==> src/rtl/ram_port_arbiter.sv <==
// ram_port_arbiter
// ----------------
// Two-requester arbiter and sequencer in front of the single-port program/data
// RAM. The RAM has a registered read with one cycle of latency. Port 0 is the
// CPU memory interface and port 1 is the loader/debug/IO master. The winner's
// access goes out on the RAM address, data, write-enable and read-enable lines.
// Read data is routed back to whichever port was granted.
//
// Each transaction goes IDLE -> ISSUE (-> RESP for reads) -> IDLE.
// A write takes 2 cycles and a read takes 3 cycles.
//
// Build option:
//   RAM_ARB_RR_EN  defined   : round-robin on simultaneous requests.
//                  undefined : fixed priority, where port 0 wins every tie.
//
// Ports:
//   clk                 system clock, all state on rising edge
//   clear_n             asynchronous active-low reset
//   req0/req1           access request, held until the matching gnt is seen
//   we0/we1             1 = write, 0 = read (stable while req high)
//   addr0/addr1         word address (stable while req high)
//   wdata0/wdata1       write data (stable while req high)
//   gnt0/gnt1           1-cycle pulse, request accepted
//   rvalid0/rvalid1     1-cycle pulse, rdata holds the read result
//   rdata               shared read data (combinational pass-through of ram_rdata)
//   busy                high whenever the sequencer is not idle
//   ram_addr/ram_wdata  RAM address and write data
//   ram_we/ram_re       RAM write and read strobes
//   ram_rdata           RAM read data
module ram_port_arbiter #(
    parameter int ADDR_W = 8,
    parameter int DATA_W = 32
) (
    input  logic              clk,
    input  logic              clear_n,
    input  logic              req0,
    input  logic              req1,
    input  logic              we0,
    input  logic              we1,
    input  logic [ADDR_W-1:0] addr0,
    input  logic [ADDR_W-1:0] addr1,
    input  logic [DATA_W-1:0] wdata0,
    input  logic [DATA_W-1:0] wdata1,
    output logic              gnt0,
    output logic              gnt1,
    output logic              rvalid0,
    output logic              rvalid1,
    output logic [DATA_W-1:0] rdata,
    output logic              busy,
    output logic [ADDR_W-1:0] ram_addr,
    output logic [DATA_W-1:0] ram_wdata,
    output logic              ram_we,
    output logic              ram_re,
    input  logic [DATA_W-1:0] ram_rdata
);

    typedef enum logic [1:0] {
        IDLE  = 2'd0,
        ISSUE = 2'd1,
        RESP  = 2'd2
    } state_t;

    state_t            state_q;
    logic              gnt0_q;
    logic              gnt1_q;
    logic              rvalid0_q;
    logic              rvalid1_q;
    logic              busy_q;
    logic [ADDR_W-1:0] ram_addr_q;
    logic [DATA_W-1:0] ram_wdata_q;
    logic              ram_we_q;
    logic              ram_re_q;
    logic              win_q;     // port that owns the transaction in flight

    logic              pick1_d;   // 1 = port 1 wins the current IDLE-cycle arbitration
    logic              we_sel_d;

`ifdef RAM_ARB_RR_EN
    logic              last_winner_q;

    // On a tie, the port that did not win last time gets the grant.
    // A lone request always wins.
    always_comb begin
        pick1_d = req1 & (~req0 | ~last_winner_q);
    end
`else
    // Fixed priority: port 1 only wins when port 0 is not requesting.
    always_comb begin
        pick1_d = req1 & ~req0;
    end
`endif

    always_comb begin
        we_sel_d = pick1_d ? we1 : we0;
    end

    always_ff @(posedge clk or negedge clear_n) begin
        if (!clear_n) begin
            state_q     <= IDLE;
            gnt0_q      <= 1'b0;
            gnt1_q      <= 1'b0;
            rvalid0_q   <= 1'b0;
            rvalid1_q   <= 1'b0;
            busy_q      <= 1'b0;
            ram_addr_q  <= '0;
            ram_wdata_q <= '0;
            ram_we_q    <= 1'b0;
            ram_re_q    <= 1'b0;
            win_q       <= 1'b0;
`ifdef RAM_ARB_RR_EN
            // Port 0 wins the first contested round after reset.
            last_winner_q <= 1'b1;
`endif
        end else begin
            case (state_q)
                IDLE: begin
                    if (req0 || req1) begin
                        ram_addr_q  <= pick1_d ? addr1 : addr0;
                        ram_wdata_q <= pick1_d ? wdata1 : wdata0;
                        ram_we_q    <= we_sel_d;
                        ram_re_q    <= ~we_sel_d;
                        gnt0_q      <= ~pick1_d;
                        gnt1_q      <= pick1_d;
                        win_q       <= pick1_d;
                        busy_q      <= 1'b1;
                        state_q     <= ISSUE;
`ifdef RAM_ARB_RR_EN
                        last_winner_q <= pick1_d;
`endif
                    end
                end
                ISSUE: begin
                    // The RAM samples its strobes at this edge.
                    gnt0_q   <= 1'b0;
                    gnt1_q   <= 1'b0;
                    ram_we_q <= 1'b0;
                    ram_re_q <= 1'b0;
                    if (ram_we_q) begin
                        busy_q  <= 1'b0;
                        state_q <= IDLE;
                    end else begin
                        rvalid0_q <= ~win_q;
                        rvalid1_q <= win_q;
                        state_q   <= RESP;
                    end
                end
                RESP: begin
                    rvalid0_q <= 1'b0;
                    rvalid1_q <= 1'b0;
                    busy_q    <= 1'b0;
                    state_q   <= IDLE;
                end
                default: begin
                    gnt0_q    <= 1'b0;
                    gnt1_q    <= 1'b0;
                    rvalid0_q <= 1'b0;
                    rvalid1_q <= 1'b0;
                    ram_we_q  <= 1'b0;
                    ram_re_q  <= 1'b0;
                    busy_q    <= 1'b0;
                    state_q   <= IDLE;
                end
            endcase
        end
    end

    assign gnt0      = gnt0_q;
    assign gnt1      = gnt1_q;
    assign rvalid0   = rvalid0_q;
    assign rvalid1   = rvalid1_q;
    assign busy      = busy_q;
    assign ram_addr  = ram_addr_q;
    assign ram_wdata = ram_wdata_q;
    assign ram_we    = ram_we_q;
    assign ram_re    = ram_re_q;
    // The RAM output register already provides the timing.
    assign rdata     = ram_rdata;

endmodule
==> config.mk <==
export PLATFORM = ihp-sg13g2
export DESIGN_NAME = ram_port_arbiter
export DESIGN_NICKNAME = d
export VERILOG_FILES = /design/src/rtl/ram_port_arbiter.sv
export SDC_FILE = /design/constraint.sdc
export NUM_CORES = 1
export LEC_CHECK = 0
export ABC_CLOCK_PERIOD_IN_PS = 1400
export BUFFER_PORTS_ARGS = -buffer_cell sg13g2_buf_4
export CORE_MARGIN = 22
export CORE_UTILIZATION = 48
export CTS_CLUSTER_DIAMETER = 60
export DETAILED_ROUTE_END_ITERATION = 12
export PLACE_DENSITY = 0.84
export SYNTH_ARGS = -nofsm -noshare
export SYNTH_HDL_FRONTEND = slang
export SYNTH_SLANG_ARGS = --single-unit
==> constraint.sdc <==
create_clock -name clk -period 1.4 [get_ports clk]
set_input_delay 0.28 -clock clk [delete_from_list [all_inputs] [get_ports clk]]
set_output_delay 0.28 -clock clk [all_outputs]
set_load 0.05 [all_outputs]
==> metrics.md <==
| Metric | Value |
|---|---|
| Outcome | completed |
| Mapped Nets | 321 |
| Detailed-route wire length per cell | 30.7 um |
| Max-fanout violation count | 0 |
| Clock Power Share | 8.2% |
| Yosys cell types | 18 |
| CP cell instances | nor2_2 -> nor2b_2 -> buf_1 -> mux2_1 |
| Max IR drop VDD | 22.8 mV |
| # IOs | 197 |
| WS Path Type | reg -> reg |
| H-tree levels | 3 |
| TNS Setup | 0 ns |
| Post-CTS resize count | 0 |
| Worst skew pair latency | 0.23 ns |
| Synth warn | 1 |
| F_max | 874 MHz |
| TritonCTS clock tree | done |
| CP max FO | 8 |
| Critical Path AT | 1.27 ns |
| Total number of vias | 1771 |
| Slew @ Worst Pin | 0.232 ns |
| Synthesized area | 0.00484 mm^2 |
| Final #Nets | 447 |
| Pin count of the biggest net entering global routing | 9 |
| Top cell family by delay on the critical path | simple AND/OR/NAND/NOR gates |
| WHS | 0.209 ns |
| Tapcells | 0 |
| Sw power | 0.00224 W |
| PD cells | 1050 mW/mm^2 |
| DP HPWL | 8800 um |
| DIE WIDTH | 144 um |
| Period utilization | 81.7% |
| DRT Metal2 WL | 5170 um |
| Area of the multi-input gates | 0.00174 mm^2 |
| IO buf count | 132 |
| Sequential Area | 0.00245 mm^2 |
| Vias per inst | 5.32 |
| Die H | 144 um |
| Fin. Hold Viols | 0 |
| Pint | 0.00460 W |
| Clk root buf | buf_4 |
| Grt ovf | 0 |
| Area growth syn-to-layout | 35.0% |
| CTS Hold Bufs | 0 |
| Static Leak | 267 nW |
| GRT Overall Usage | 6.95% |
| Share of layout cells above drive strength 1 | 45.6% |
| Synth Instances | 203 |
| Clock Sinks | 50 |
| RSZ-0062 raised after global routing | false |
| Max-Slew Margin vs Limit | 90.7% |
| Seq pwr share | 46.4% |
| Logic pwr share | 45.4% |
| Iter 0 DRT Violations | 67 |
| Antenna fix cells | 0 |
| Util after Layout | 66.6% |
| Pre-antenna DRT Iters | 4 |
| Setup violators final | 0 |
| Post-Route WL | 10200 um |
| CP bufs+invs | 1 |
| Final Critical Period | 1.14 ns |
| Die ar. | 0.0208 mm^2 |
| Skew final | 0.00213 ns |
| Switch share | 32.8% |
| Antenna violations before repair | 0 |
| Metal3 WL post-DR | 4990 um |
| Vias in the first global route | 2167 |
| Core Region | 0.00981 mm^2 |
| Worst Path Required | 1.52 ns |
| GP Congestion | 0.576 |
| Critical path's slowest cell | dfrbpq_1 |
| Bufs on Longest Clock Path | 2 |
| DRC viols | 0 |
| Starting Density | 49.3% |
| CTS clock-pin slew for the worst setup and hold paths | 0.05 ns |
| Number of fill cells | 457 |
| Number of post-CTS setup repair buffers | 0 |
| Max-cap viol count | 0 |
| Startpoint Class | flop |
| Worst Hold Class | in -> reg |
| Routed wl Metal4 | 54 um |
| Register area share after synthesis | 50.6% |
| Crit end category | flop |
| TritonCTS Buffers | 9 |
| Antenna viol nets, final | 0 |
| FP Rows | 26 |
| Max stage delay on crit path | 0.25 ns |
| Syn avg cell area | 23.8 um^2 |
| Synthesized flop and latch total | 50 |
| Slew Limit Fails | 0 |
| First-pass GRT wire length | 15600 um |
cell usage after synthesis:
cell type,n,area (um^2)
mux2_1,81,1470
nor2b_1,2,18.1
nor2_1,9,65.3
inv_1,1,5.44
buf_16,8,363
dfrbpq_1,50,2450
a21o_1,1,12.7
and2_1,1,9.07
nor2b_2,2,25.4
a21oi_1,6,54.4
nor3_1,3,27.2
nand2b_1,1,9.07
buf_1,32,232
mux2_2,1,20.0
a22oi_1,1,10.8
nand2_1,1,7.26
nor2_2,1,10.9
buf_8,2,47.2
state kept, by name (all words and copies together), names as in the netlist:
register   cells
ram_wdata     32
ram_addr       8
state_q        2
busy           1
gnt0           1
gnt1           1
ram_re         1
ram_we         1
rvalid0        1
rvalid1        1
win_q          1
path summary, 6_finish.rpt:
kind / startpoint / end / slack (ns) / depth (start not counted)
min in group asynchronous: clear_n / ram_wdata[18]$_DFFE_PN0P_ / 0.24 / 1
max in group asynchronous: clear_n / ram_wdata[29]$_DFFE_PN0P_ / 0.75 / 3
min: req0 / win_q$_DFFE_PN0P_ / 0.21 / 2
max reg2reg: state_q[1]$_DFFE_PN0P_ / ram_addr[7]$_DFFE_PN0P_ / 0.26 / 4
min reg2reg: gnt1$_DFFE_PN0P_ / gnt1$_DFFE_PN0P_ / 0.30 / 2
max: state_q[1]$_DFFE_PN0P_ / ram_addr[7]$_DFFE_PN0P_ / 0.26 / 4
metrics by stage:
stage / power [W] / instance area [um^2] / setup slack [ns] / instances
2_1_floorplan: 0.00547 / 4840 / 0.464 / 203
3_3_place_gp: 0.00634 / 6370 / 0.217 / 318
3_5_place_dp: 0.00637 / 6370 / 0.199 / 318
4_1_cts: 0.00692 / 6530 / 0.227 / 333
5_1_grt: 0.00713 / 6530 / 0.146 / 333
6_report: 0.00685 / 6530 / 0.256 / 333
final cells by class:
| cell class | count | area share, % |
|---|---|---|
| clock buffer | 9 | 2.00 |
| timing repair buffer | 157 | 33.3 |
| sequential | 50 | 37.5 |
| multi-input combinational | 110 | 26.6 |
| clock inverter | 6 | 0.500 |
| inverter | 1 | 0.0833 |
power by group through the flow:
stage	clock network [W]	registers, W	logic, W
after global placement	0	0.00321	0.00312
after global routing	0.000621	0.00324	0.00327
final	0.000562	0.00318	0.00311
after detailed placement	0	0.00320	0.00317
after CTS	0.000572	0.00319	0.00316
after floorplan	0	0.00422	0.00125
cell families (layout without fill, tap and decap cells):
group           after synthesis  in the layout  share of synthesized area, %
compound gates                8              8                          1.61
flops                        50             50                          50.6
buf+inv                      43            173                          13.4
simple gates                 20             20                          3.56
mux                          82             82                          30.8
metal layers:
| metal | up-vias | part of all wire [%] | track usage [%] |
|---|---|---|---|
| Metal2 | 786 | 51 | 16.2 |
| Metal3 | 15 | 49 | 11.9 |
| Metal4 | 0 | 0.53 | 0.154 |
| Metal1 | 970 | - | - |
| Metal5 | - | 0 | 0 |
cell usage in the layout (no fill, tap or decap):
cell	count
a21o_1	1
mux2_2	1
a22oi_1	1
nand2b_1	1
inv_1	7
nor3_1	3
dfrbpq_1	50
nor2b_1	2
buf_8	4
buf_2	2
nor2_1	9
buf_4	142
nor2b_2	2
nand2_1	1
mux2_1	81
a21oi_1	6
buf_1	18
and2_1	1
nor2_2	1
Power figures use the tool's default switching activity.
